[src/rtl/control_unit_n.sv]
// Multi-cycle control unit: latches an instruction on Run and sequences one-hot
// register enables and ALU strobes through IDLE/T1/T2/T3/ERR.
module control_unit_n #(
  parameter int NREG  = 4,
  parameter int REG_W = 4
) (
  input  logic                 clk,
  input  logic                 reset,
  input  logic [2*REG_W+2:0]   INSTRUCTION,
  input  logic                 Run,
  output logic [NREG-1:0]      Rin,
  output logic [NREG-1:0]      Rout,
  output logic                 ALU_a_in,
  output logic                 ALU_g_in,
  output logic                 ALU_g_out,
  output logic                 External_load,
  output logic [2:0]           ALU_mode,
  output logic                 Done,
  output logic                 Error,
  output logic                 Busy
);

  localparam int IW = 3 + 2*REG_W;

  localparam logic [2:0] OP_LOAD = 3'b000;
  localparam logic [2:0] OP_MOV  = 3'b001;
  localparam logic [2:0] OP_RSVD = 3'b111;

  typedef enum logic [2:0] {IDLE, T1, T2, T3, ERR} state_t;

  state_t          state_q, state_d;
  logic [IW-1:0]   instr_q, instr_d;
  logic [2:0]      op;
  logic [REG_W-1:0] rx, ry;
  logic            last;

  assign op = instr_q[IW-1 -: 3];
  assign rx = instr_q[2*REG_W-1 -: REG_W];
  assign ry = instr_q[REG_W-1:0];

  function automatic logic reg_ok(input logic [REG_W-1:0] k);
    return (k != '0) && (int'(k) <= NREG);
  endfunction

  // Field value k drives enable bit k-1; invalid values give an all-zero bus.
  function automatic logic [NREG-1:0] sel(input logic [REG_W-1:0] k);
    logic [NREG-1:0] s;
    s = '0;
    for (int i = 0; i < NREG; i++) s[i] = (int'(k) == i + 1);
    return s;
  endfunction

  function automatic logic instr_ok(input logic [IW-1:0] ins);
    logic [2:0] o;
    o = ins[IW-1 -: 3];
    return (o != OP_RSVD) && reg_ok(ins[2*REG_W-1 -: REG_W]) &&
           ((o == OP_LOAD) || reg_ok(ins[REG_W-1:0]));
  endfunction

  // Cycles in which a new Run may be accepted without a bubble.
  assign last = ((state_q == T1) && (op == OP_LOAD || op == OP_MOV)) ||
                (state_q == T3) || (state_q == ERR);

  // NOTE: sequential state uses non-blocking assignments so every register
  // samples pre-edge values regardless of process ordering.
  always_ff @(posedge clk or negedge reset) begin
    if (!reset) begin
      state_q <= IDLE;
      instr_q <= '0;
    end else begin
      state_q <= state_d;
      instr_q <= instr_d;
    end
  end

  // NOTE: every combinational output gets a default before any branch so no
  // path leaves it unassigned, which would infer a latch.
  always_comb begin
    state_d = state_q;
    instr_d = instr_q;
    if (state_q == IDLE || last) begin
      state_d = IDLE;
      if (Run) begin
        instr_d = INSTRUCTION;
        state_d = instr_ok(INSTRUCTION) ? T1 : ERR;
      end
    end else if (state_q == T1) begin
      state_d = T2;
    end else if (state_q == T2) begin
      state_d = T3;
    end
  end

  always_comb begin
    Rin           = '0;
    Rout          = '0;
    ALU_a_in      = 1'b0;
    ALU_g_in      = 1'b0;
    ALU_g_out     = 1'b0;
    External_load = 1'b0;
    ALU_mode      = 3'b000;
    Done          = 1'b0;
    Error         = 1'b0;
    Busy          = (state_q != IDLE);
    case (state_q)
      T1: begin
        if (op == OP_LOAD) begin
          External_load = 1'b1;
          Rin           = sel(rx);
          Done          = 1'b1;
        end else if (op == OP_MOV) begin
          Rout = sel(ry);
          Rin  = sel(rx);
          Done = 1'b1;
        end else begin
          Rout     = sel(rx);
          ALU_a_in = 1'b1;
        end
      end
      T2: begin
        Rout     = sel(ry);
        ALU_g_in = 1'b1;
        ALU_mode = op;
      end
      T3: begin
        ALU_g_out = 1'b1;
        Rin       = sel(rx);
        Done      = 1'b1;
      end
      ERR:     Error = 1'b1;
      default: ;
    endcase
  end

endmodule

[config.mk]
export PLATFORM = ihp-sg13g2
export DESIGN_NAME = control_unit_n
export DESIGN_NICKNAME = d
export VERILOG_FILES = /design/src/rtl/control_unit_n.sv
export SDC_FILE = /design/constraint.sdc
export NUM_CORES = 1
export LEC_CHECK = 0
export ABC_AREA = 1
export BUFFER_PORTS_ARGS = -buffer_cell sg13g2_buf_2
export CAP_MARGIN = 20
export CORE_AREA = 18 18 81 84
export CTS_CLUSTER_SIZE = 6
export DETAILED_ROUTE_END_ITERATION = 12
export DIE_AREA = 0 0 99 102
export PLACE_DENSITY_LB_ADDON = 0.12
export SLEW_MARGIN = 30
export SYNTH_ARGS = -nofsm -noshare
export SYNTH_HDL_FRONTEND = slang
export SYNTH_SLANG_ARGS = --single-unit
[constraint.sdc]
create_clock -name clk -period 1.1 [get_ports clk]
set_input_delay 0.055 -clock clk [delete_from_list [all_inputs] [get_ports clk]]
set_output_delay 0.055 -clock clk [all_outputs]
set_load 0.02 [all_outputs]
# == Word level (Yosys, flattened, before mapping) ==
# Cells that the tools add are included.
# totals
out_inout_bits,18
input_bits,14
reg_bits,14
elab_cells,59
# classes
n_mux,23
n_reduce_logical,18
eq_ne,14
n_lt_le_gt_ge,2
# op_table
operator,n
$mux W3,6
$eq A4 B3 Y1 const B,4
$mux W4,4
$pmux W4 S2,2
$mux W1,10
$logic_not A3 Y1,3
$eq A4 B2 Y1 const B,2
$eq A4 B4 Y1 const B,2
$le A4 B3 Y1 const B,2
$reduce_bool A4 Y1,2
$eq A3 B1 Y1 const B,2
$eq A3 B2 Y1 const B,2
$reduce_bool A3 Y1,2
$logic_and A1 B1 Y1,5
$logic_or A1 B1 Y1,5
$eq A3 B3 Y1 const B,1
$ne A3 B3 Y1 const B,1
$pmux W1 S2,1
$reduce_and A2 Y1,1

# == Depth between registers and ports, before layout ==
# Gate-level depths: netlist of the first run.
# depth
word_depth,7
depth_mapped,8
depth_no_buf,7

# == Worst setup path after synthesis of the first run ==
# OpenSTA, ideal clock, no wires.
# synth_path
path_type,reg-to-output
from,reg state_q[1]
to,out Rout[0]
arrival_time_ns,0.910
path_stages_with_launch,5
t_required_ns,1.045
path_slack_ns,0.135
path_buffers,0
cell_sequence,dfrbpq_1 > inv_1 > nor3_1 > inv_1 > a21oi_1
# synth_via
elab_chain_cells,2
elab_cells_between_ends,3
# synth_rtl
item,line,rtl
start: declaration,31,"state_t state_q, state_d;"
start signal: assignment,71,state_q <= state_d;
$eq A3 B2 Y1 or $eq A3 B1 Y1 (tied branches),105,case (state_q)
$pmux W4 S2 *,105,
end: declaration,12,"output logic [NREG-1:0] Rout,"
# Mark *: on every way between the ends. The rest lies on a longest branch, timed or not.

# == Worst setup path in the final report of the first run ==
# layout_path
from,reg state_q[2]
to,out Rout[0]
# Same word-level chain as after synthesis.

==> results of run 1 <==
-- placed cells by master (no fill, tap or decap), types with 3 or more instances in the layout --
master | netlist | layout
nand4_1 | 4 | 4
nand3_1 | 3 | 3
buf_1 | 0 | 22
dfrbpq_1 | 14 | 8
nor2_1 | 19 | 17
buf_2 | 0 | 34
nor2_2 | 2 | 4
o21ai_1 | 9 | 9
a21oi_2 | 3 | 7
a22oi_1 | 4 | 4
nor2b_1 | 4 | 4
nand2_1 | 12 | 12
inv_2 | 0 | 5
dfrbpq_2 | 0 | 6
inv_1 | 20 | 14
a21oi_1 | 7 | 3
a21o_1 | 5 | 5
-- logic make-up (layout without fill, tap and decap cells) --
family / after synthesis / count (layout) / share of synthesized area (%)
multiplexers: 1 / 1 / 1.23
flip-flops: 14 / 14 / 42.2
AND/OR/NAND/NOR: 52 / 52 / 26.8
XOR/XNOR: 1 / 1 / 0.893
buffers and inverters: 23 / 79 / 10.7
AO/OA/AOI/OAI: 28 / 28 / 18.2
-- through the flow --
stage                     hold WS, ns  power (mW)  instances  instance area (um^2)  worst slack, ns
after floorplan                 0.152       0.748        119                  1630            0.135
after detailed placement        0.232       0.785        154                  1900           0.0352
after CTS                      0.0474       0.928        157                  1950          0.00268
after global routing           0.0528       0.964        175                  2160          -0.0564
final                          0.0518       0.932        175                  2160           0.0167
after global placement          0.230       0.783        154                  1900           0.0859
-- path summary, 6_finish.rpt --
| path | to | start | slack [ns] |
|---|---|---|---|
| setup / recovery | Rout[0] | state_q[2] | 0.02 |
| hold / removal | instr_q[5] | INSTRUCTION[5] | 0.05 |
| setup reg to reg | instr_q[1] | instr_q[10] | 0.10 |
| hold reg to reg | instr_q[5] | instr_q[5] | 0.33 |
| max in group asynchronous | instr_q[6] | reset | 0.71 |
| min in group asynchronous | instr_q[10] | reset | 0.11 |
-- registers in the layout, indices dropped and copies added, names as in the netlist --
register  count
instr_q      11
state_q       3
-- critical path, cell delays in order (launching register included) --
cell	delay, ns
dfrbpq_2	0.23
inv_8	0.03
nand2_2	0.07
nor2_2	0.07
o21ai_1	0.12
a21o_1	0.15
a21oi_2	0.09
buf_8	0.10
-- per-layer routing --
layer   GRT usage, %  vias to the layer above  wire length [um]
Metal1             -                      513                 -
Metal3          7.25                       22              1630
Metal2          12.5                      428              1890
Metal4             0                        0               124
Metal5             0                        -                 0
-- power by group --
group	internal, mW	switching (mW)	total, mW
Combinational	0.0408	0.0479	0.0887
Clock	0.0548	0.0903	0.145
Sequential	0.687	0.0105	0.698
-- repair_timing --
item / 4_1_cts / 5_1_grt
setup endpoints to repair: 4 / 15
setup buffers: 0 / 18
pin swaps: 3 / 6
endpoints found under the hold margin: 0 / 0
resized for setup: 10 / 14
-- cell type report --
cell class                      count  area (um^2)  area share, %
Sequential cell                    14          697           32.3
Timing Repair Buffer               55          488           22.6
Inverter                           21          142           6.57
Clock buffer                        3         27.2           1.26
Multi-Input combinational cell     82          802           37.2
==> flow_metrics.tcl, run 1 <==
set metrics [dict create \
    final_net_count 191 \
    viasPerCell 5.50 \
    die_w_um 99 \
    arrival_ns 1.03 \
    io_pins 32 \
    crit_path_max_fanout 5 \
    timing.fmax_ghz 0.923 \
    reg2reg_depth 8 \
    seq_area_frac_synth_pct 42.2 \
    finalSetupTns_ns 0 \
    diodes 0 \
    power_density_nw_per_um2 432 \
    clock_latency_ns 0.17 \
    slew_viol_final 0 \
    skew_ns 0.00385 \
    status "complete, no violations" \
    final_util_pct 53.8 \
    critPathCaptureType "primary output" \
    cts_tree "built" \
    track_usage_pct 4.80 \
    synth_top_cell_by_area "dfrbpq_1" \
    drt_iter0_markers 43 \
    setup_violations 0 \
    path_class "reg -> out" \
    overflow 0 \
    cts_made_buffers 3 \
    min_path_type "in -> reg" \
    area.growth.synth_to_final_pct 32.6 \
    fillerInstances 260 \
    syn-num-nets 133 \
    antenna_found_initial 0 \
    vdd_drop_max_uv 4730 \
    ys.warnings.count 1 \
    dieArea_um2 10100 \
    fp.coreArea_um2 4010 \
    root_buffer "buf_2" \
    ant_nets 0 \
    num_rows 17 \
    dr.pass1.iters 4 \
    startpoint_type "flop" \
    cap_violations 0 \
    cts_hold_buf 0 \
    place_congestion 0.492 \
    period_share_pct 98.5 \
    synth_most_common_cell "inv_1" \
    drc 0 \
    hold_viol 0 \
    synth_area_um2 1630 \
    synth_cell_types 22 \
    synth.top_cells.by_count "inv_1, nor2_1, dfrbpq_1" \
    total_leakage_power_nw 123 \
    tightest_slew_ns 0.210 \
    synth.area.top_cells "dfrbpq_1, nor2_1, inv_1" \
    htreeDepth 1 \
    cts.clk_slew.worst_paths_ns 0.07 \
    required_ns 1.04 \
    initial_core_util_pct 40.5 \
    grt_max_degree 9 \
    avgSynthCellArea_um2 13.7 \
    io_buffers 31 \
    relSlewSlack_pct 91.6 \
    rsz0062_at_grt "true" \
    dr_total_vias 963 \
    min_period_ns 1.08 \
    die_h_um 102 \
    drv_fanout 0 \
    hold_depth 3 \
    wl_per_cell_um 20.8 \
    cts.sinks 14 \
    grt_pass1_vias 909 \
    synth_ff_type "dfrbpq_1" \
    drive_gt1_share_pct 37.1 \
    max-clock-path-buffers 2 \
    synth_seq_cells 14 \
    grt_pass1_wl_mm 5.46 \
    hpwl_mm 2.96 \
    synth_cells 119 \
    drt-total-wl_mm 3.64 \
    synth_top_area_share_pct 42.2 \
    taps 0 \
]
(Power assumes the default switching activity.)
==> run 2, diff against run 1 <==
--- a/config.mk
+++ b/config.mk
@@ -5,7 +5,6 @@
 export SDC_FILE = /design/constraint.sdc
 export NUM_CORES = 1
 export LEC_CHECK = 0
-export ABC_AREA = 1
 export BUFFER_PORTS_ARGS = -buffer_cell sg13g2_buf_2
 export CAP_MARGIN = 20
 export CORE_AREA = 18 18 81 84
==> run 2 against run 1 <==
  * Core utilization down 0.27 points
  * Clock skew about the same
  * Worst hold slack worse by 0.0057 ns
  * Critical path type unchanged
  * Largest cell class unchanged
  * Die area unchanged
  * Sequential share of layout area up 0.16 points
  * Count of clock-buffer cells in the layout unchanged
  * Critical endpoint is now Rout[2]
  * Final area down 0.51%
  * Global-route usage down 0.10 points
  * Critical path depth down 1
==> flow_metrics.tcl, run 2 <==
set metrics [dict create \
    status "complete, no violations" \
    power_density_nw_per_um2 387 \
    layout_common_cells "buf_2, o21ai_1, buf_1" \
    area.growth.synth_to_final_pct 35.4 \
    relSlewSlack_pct 91.8 \
    synth.area.top_cells "dfrbpq_1, o21ai_1, mux2_2" \
    synth_ff_type "dfrbpq_1" \
    slew_viol_final 0 \
    cts_made_buffers 3 \
    synth_top_area_share_pct 43.3 \
    root_buffer "buf_2" \
    num_rows 17 \
    min_path_type "in -> reg" \
    crit_path_max_fanout 4 \
    htreeDepth 1 \
    diodes 0 \
    place_congestion 0.490 \
    largest_register "instr_q" \
    r2r_slack_ns 0.06 \
    vdd_drop_max_uv 4200 \
    die_h_um 102 \
    grt_pass1_wl_mm 5.23 \
    dr_total_vias 949 \
    drv_fanout 0 \
    cts.clk_slew.worst_paths_ns 0.07 \
    grt_pass1_vias 885 \
    taps 0 \
    grt_max_degree 9 \
    reg2reg_depth 6 \
    synth_seq_cells 14 \
    startpoint_type "flop" \
    drc 0 \
    drt_iter0_markers 47 \
    drt-total-wl_mm 3.54 \
    dieArea_um2 10100 \
    final_cells 158 \
    dr.pass1.iters 4 \
    synth_area_um2 1580 \
    track_usage_pct 4.69 \
    r2r_start "instr_q[9]" \
    initial_core_util_pct 39.5 \
    hp-start "INSTRUCTION[6]" \
    reg2reg_to "instr_q[8]" \
    place_inst 138 \
    setup_violations 0 \
    skew_ns 0.00406 \
    ys.warnings.count 1 \
    io_pins 32 \
    arrival_ns 1.04 \
    crit_end "Rout[2]" \
    ant_nets 0 \
    total_leakage_power_nw 127 \
    synth.top_cells.by_count "o21ai_1, dfrbpq_1, inv_1" \
    min_period_ns 1.09 \
    required_ns 1.04 \
    wl_per_cell_um 22.4 \
    drive_gt1_share_pct 44.3 \
    overflow 0 \
    path_class "reg -> out" \
    tightest_slew_ns 0.205 \
    hpwl_mm 2.73 \
    cp-startpoint "instr_q[9]" \
    seq_area_frac_synth_pct 43.3 \
    cts.sinks 14 \
    largest_registers "instr_q x11, state_q x3" \
    avgSynthCellArea_um2 15.4 \
    critPathCaptureType "primary output" \
    synth_cell_types 26 \
    fp.coreArea_um2 4010 \
    fillerInstances 243 \
    die_w_um 99 \
    largest_reg_flops 11 \
    timing.fmax_ghz 0.917 \
    cap_violations 0 \
    io_buffers 31 \
    final_net_count 174 \
    rsz0062_at_grt "true" \
    synth_top_cell_by_area "dfrbpq_1" \
    syn-num-nets 117 \
    antenna_found_initial 0 \
    hold_slack_ns 0.0461 \
    max-clock-path-buffers 2 \
    period_share_pct 99.2 \
    final_common_cell "buf_2" \
    cts_tree "built" \
    synth_most_common_cell "o21ai_1" \
    clock_latency_ns 0.17 \
    viasPerCell 6.01 \
    hold_viol 0 \
    synth_cells 103 \
]
==> run 2: repair_timing <==
action | 4_1_cts | 5_1_grt
gates resized for setup | 2 | 15
pin swaps | 1 | 10
hold buffers | 0 | 0
hold endpoints to repair | 0 | 0
setup buffers | 5 | 12
endpoints found under the setup margin | 3 | 18
==> run 2: per-stage QoR <==
step / instance area (um^2) / total power, mW / utilization (%) / worst slack, ns / TNS, ns
global route: 2140 / 0.855 / 53.5 / -0.0768 / -0.340
CTS: 1990 / 0.834 / 49.6 / 0.00124 / 0
finish: 2140 / 0.830 / 53.5 / 0.00925 / 0
floorplan: 1580 / 0.668 / - / 0.112 / 0
global placement: 1910 / 0.697 / 47.6 / 0.106 / 0
detailed placement: 1910 / 0.697 / 47.6 / 0.0739 / 0
==> run 2: routing by layer <==
| layer | vias up | global-route usage (%) | wire length, um |
|---|---|---|---|
| Metal4 | 0 | 0 | 206 |
| Metal1 | 478 | - | - |
| Metal3 | 46 | 7.66 | 1580 |
| Metal2 | 425 | 11.5 | 1760 |
| Metal5 | - | 0 | 0 |
==> run 2: logic make-up (layout without fill, tap and decap cells) <==
group / Yosys count / after routing / share of synthesized area (%)
buffers and inverters: 11 / 66 / 4.93
AND/OR/NAND/NOR: 50 / 50 / 30.7
flip-flops: 14 / 14 / 43.3
AO/OA/AOI/OAI: 22 / 22 / 13.5
multiplexers: 6 / 6 / 7.56
==> run 2: critical path, stage by stage, from the launching register on <==
cell and delay (ns):
dfrbpq_2 0.22, nor2_2 0.09, and2_2 0.14, nor2b_2 0.12, o21ai_1 0.09, o21ai_1 0.10
buf_2 0.12
==> run 2: worst min path at each step <==
stage / endpoint / slack, ns / depth (start not counted)
finish: instr_q[6] / 0.05 / 3
global route: instr_q[6] / 0.03 / 3
CTS: instr_q[6] / 0.04 / 3
detailed placement: instr_q[0] / 0.23 / 3
global placement: instr_q[0] / 0.23 / 3
floorplan: instr_q[0] / 0.14 / 2
==> run 2: layout make-up <==
| cell class | count | area [um^2] | area share, % |
|---|---|---|---|
| clock buffers | 3 | 27.2 | 1.27 |
| multi-input cells | 78 | 873 | 40.7 |
| inverters | 10 | 54.4 | 2.54 |
| flip-flops and latches | 14 | 697 | 32.5 |
| repair buffers | 53 | 494 | 23.0 |
==> run 2: power breakdown <==
part	internal [mW]	switching (mW)
clock network	0.0548	0.0898
registers	0.646	0
logic	0.0180	0.0217
==> run 3, diff against run 2 <==
--- a/config.mk
+++ b/config.mk
@@ -7,10 +7,12 @@
 export LEC_CHECK = 0
 export BUFFER_PORTS_ARGS = -buffer_cell sg13g2_buf_2
 export CAP_MARGIN = 20
-export CORE_AREA = 18 18 81 84
+export CELL_PAD_IN_SITES_DETAIL_PLACEMENT = 2
+export CELL_PAD_IN_SITES_GLOBAL_PLACEMENT = 2
+export CORE_MARGIN = 24
+export CORE_UTILIZATION = 31
 export CTS_CLUSTER_SIZE = 6
 export DETAILED_ROUTE_END_ITERATION = 12
-export DIE_AREA = 0 0 99 102
 export PLACE_DENSITY_LB_ADDON = 0.12
 export SLEW_MARGIN = 30
 export SYNTH_ARGS = -nofsm -noshare
==> run 3 against run 2 <==
  * Flip-flop and latch count is the same
  * Die area increased by 41%
  * Clock power is 39% higher
  * Setup slack improved by 0.0028 ns
  * Critical path type unchanged
==> flow_metrics.tcl, run 3 (same netlist as run 2, synthesis figures left out) <==
set metrics [dict create \
    final_cells 159 \
    finalPower_uw 893 \
    final_common_cell "buf_2" \
    cts_tree "built" \
    grt_pass1_wl_mm 6.48 \
    min_path_type "in -> reg" \
    crit_end "Rout[2]" \
    cpPeakStageDelay_ns 0.22 \
    grt_pass1_vias 1003 \
    metal2_length_mm 2.34 \
    comb_power_share_pct 4.6 \
    path_class "reg -> out" \
    dr_total_vias 896 \
    relSlewSlack_pct 92.7 \
    cts_made_buffers 3 \
    slowest_stage "dfrbpq_2" \
    switching_share_pct 13.9 \
    reg2reg_depth 7 \
    grt_max_degree 9 \
    max-clock-path-buffers 2 \
    hold_viol 0 \
    reg2reg_to "instr_q[9]" \
    clock_latency_ns 0.17 \
    largest_registers "instr_q x11, state_q x3" \
    dieArea_um2 14300 \
    viasPerCell 5.64 \
    io_buffers 31 \
    min_period_ns 1.09 \
    root_buffer "buf_4" \
    status "complete, no violations" \
    fp.coreArea_um2 4830 \
    required_ns 1.04 \
    diodes 0 \
    largest_register "instr_q" \
    switching_power_uw 124 \
    drive_gt1_share_pct 42.1 \
    drv_fanout 0 \
    clkPwrFrac_pct 22.6 \
    critPathCaptureType "primary output" \
    drc 0 \
    setup_violations 0 \
    power_density_nw_per_um2 417 \
    timing.fmax_ghz 0.919 \
    arrival_ns 1.03 \
    r2r_slack_ns 0.06 \
    overflow 0 \
    total_leakage_power_nw 175 \
    crit_buf_inv 1 \
    die_h_um 119 \
    place_ws_ns 0.0925 \
    cp_cell_sequence "nor2b_2, nand2b_2, nor2b_2, o21ai_1, o21ai_1, buf_2" \
    crit_family "simple AND/OR/NAND/NOR gates" \
    taps 0 \
    cts.clk_slew.worst_paths_ns 0.05 \
    tightest_slew_ns 0.183 \
    layout_setup_ws_ns 0.0120 \
    final_cell_area_um2 2140 \
    crit_path_max_fanout 6 \
    layout_common_cells "buf_2, buf_1, o21ai_1" \
    rsz0062_at_grt "true" \
    area.growth.synth_to_final_pct 35.3 \
    pwr-share-seq_pct 72.7 \
    ant_nets 0 \
    drt-total-wl_mm 4.29 \
    skew_ns 0.00183 \
    cts.sinks 14 \
    metal3_length_mm 1.92 \
    fillerInstances 333 \
    num_rows 18 \
    place_inst 141 \
    period_share_pct 98.9 \
    dr.pass1.iters 4 \
    wl_metal4_um 31 \
    htreeDepth 1 \
    cp.depth 6 \
    wl_per_cell_um 27.0 \
    internal_power_uw 768 \
    hpwl_mm 3.50 \
    largest_reg_flops 11 \
    drt_iter0_markers 34 \
    startpoint_type "flop" \
    die_w_um 119 \
    track_usage_pct 4.08 \
    dpl-instance-area_um2 1920 \
    hold_slack_ns 0.0471 \
    cp-startpoint "state_q[0]" \
    final_net_count 175 \
    cap_violations 0 \
    slew_viol_final 0 \
    antenna_found_initial 0 \
    cts_hold_buf 0 \
    initial_core_util_pct 32.8 \
    r2r_start "instr_q[9]" \
    vdd_drop_max_uv 5590 \
    place_congestion 0.523 \
    io_pins 32 \
]
==> run 3: changes by cell type in the layout (fill, tap and decap cells not counted) <==
cell,delta
buf_4,+3
nor3_1,+1
buf_1,+1
dfrbpq_2,-2
buf_2,-2
buf_8,-1
nor3_2,-1
dfrbpq_1,+2
==> run 3: power groups by stage <==
stage	clock, mW	combinational (mW)	sequential [mW]
after floorplan	0	0.0100	0.658
after global placement	0	0.0402	0.657
final	0.202	0.0414	0.649
after detailed placement	0	0.0414	0.657
after global routing	0.223	0.0460	0.648
after CTS	0.207	0.0416	0.648
==> run 3: tightest hold or removal path, cell delays in order <==
cell     delay, ns
buf_2         0.07
nand2_2       0.03
o21ai_1       0.04
==> run 3: how the worst min path moves through the flow <==
stage,startpoint,end,cells past startpoint
final,INSTRUCTION[2],instr_q[2],3
after CTS,INSTRUCTION[2],instr_q[2],3
after detailed placement,INSTRUCTION[2],instr_q[2],3
after global placement,INSTRUCTION[2],instr_q[2],3
after global routing,INSTRUCTION[0],instr_q[0],3
after floorplan,INSTRUCTION[0],instr_q[0],2
==> run 3: area by class of cell <==
cell class | instances | area (um^2) | area share [%]
clock buffer | 3 | 43.5 | 2.03
sequential | 14 | 693 | 32.3
timing repair buffer | 54 | 486 | 22.7
multi-input combinational | 78 | 865 | 40.4
inverter | 10 | 54.4 | 2.54
==> run 3: stage by stage <==
step                      utilization, %  TNS, ns
after detailed placement            39.7        0
after floorplan                        -        0
after CTS                           41.8        0
final                               44.3        0
after global placement              39.7        0
after global routing                44.3   -0.231
==> run 3: layer usage <==
layer   vias up  global-route usage [%]  part of all wire, %
Metal1      483                       -                    -
Metal2      409                    10.0                   55
Metal3        4                    6.64                   45
Metal4        0                   0.100                 0.72
Metal5        -                       0                    0
==> run 3: what timing repair did <==
action / CTS / global route
cloned: 0 / 0
setup endpoints to repair: 8 / 15
gates resized for setup: 5 / 10
endpoints found under the hold margin: 0 / 0
setup buffers: 4 / 11
pin swaps: 1 / 9
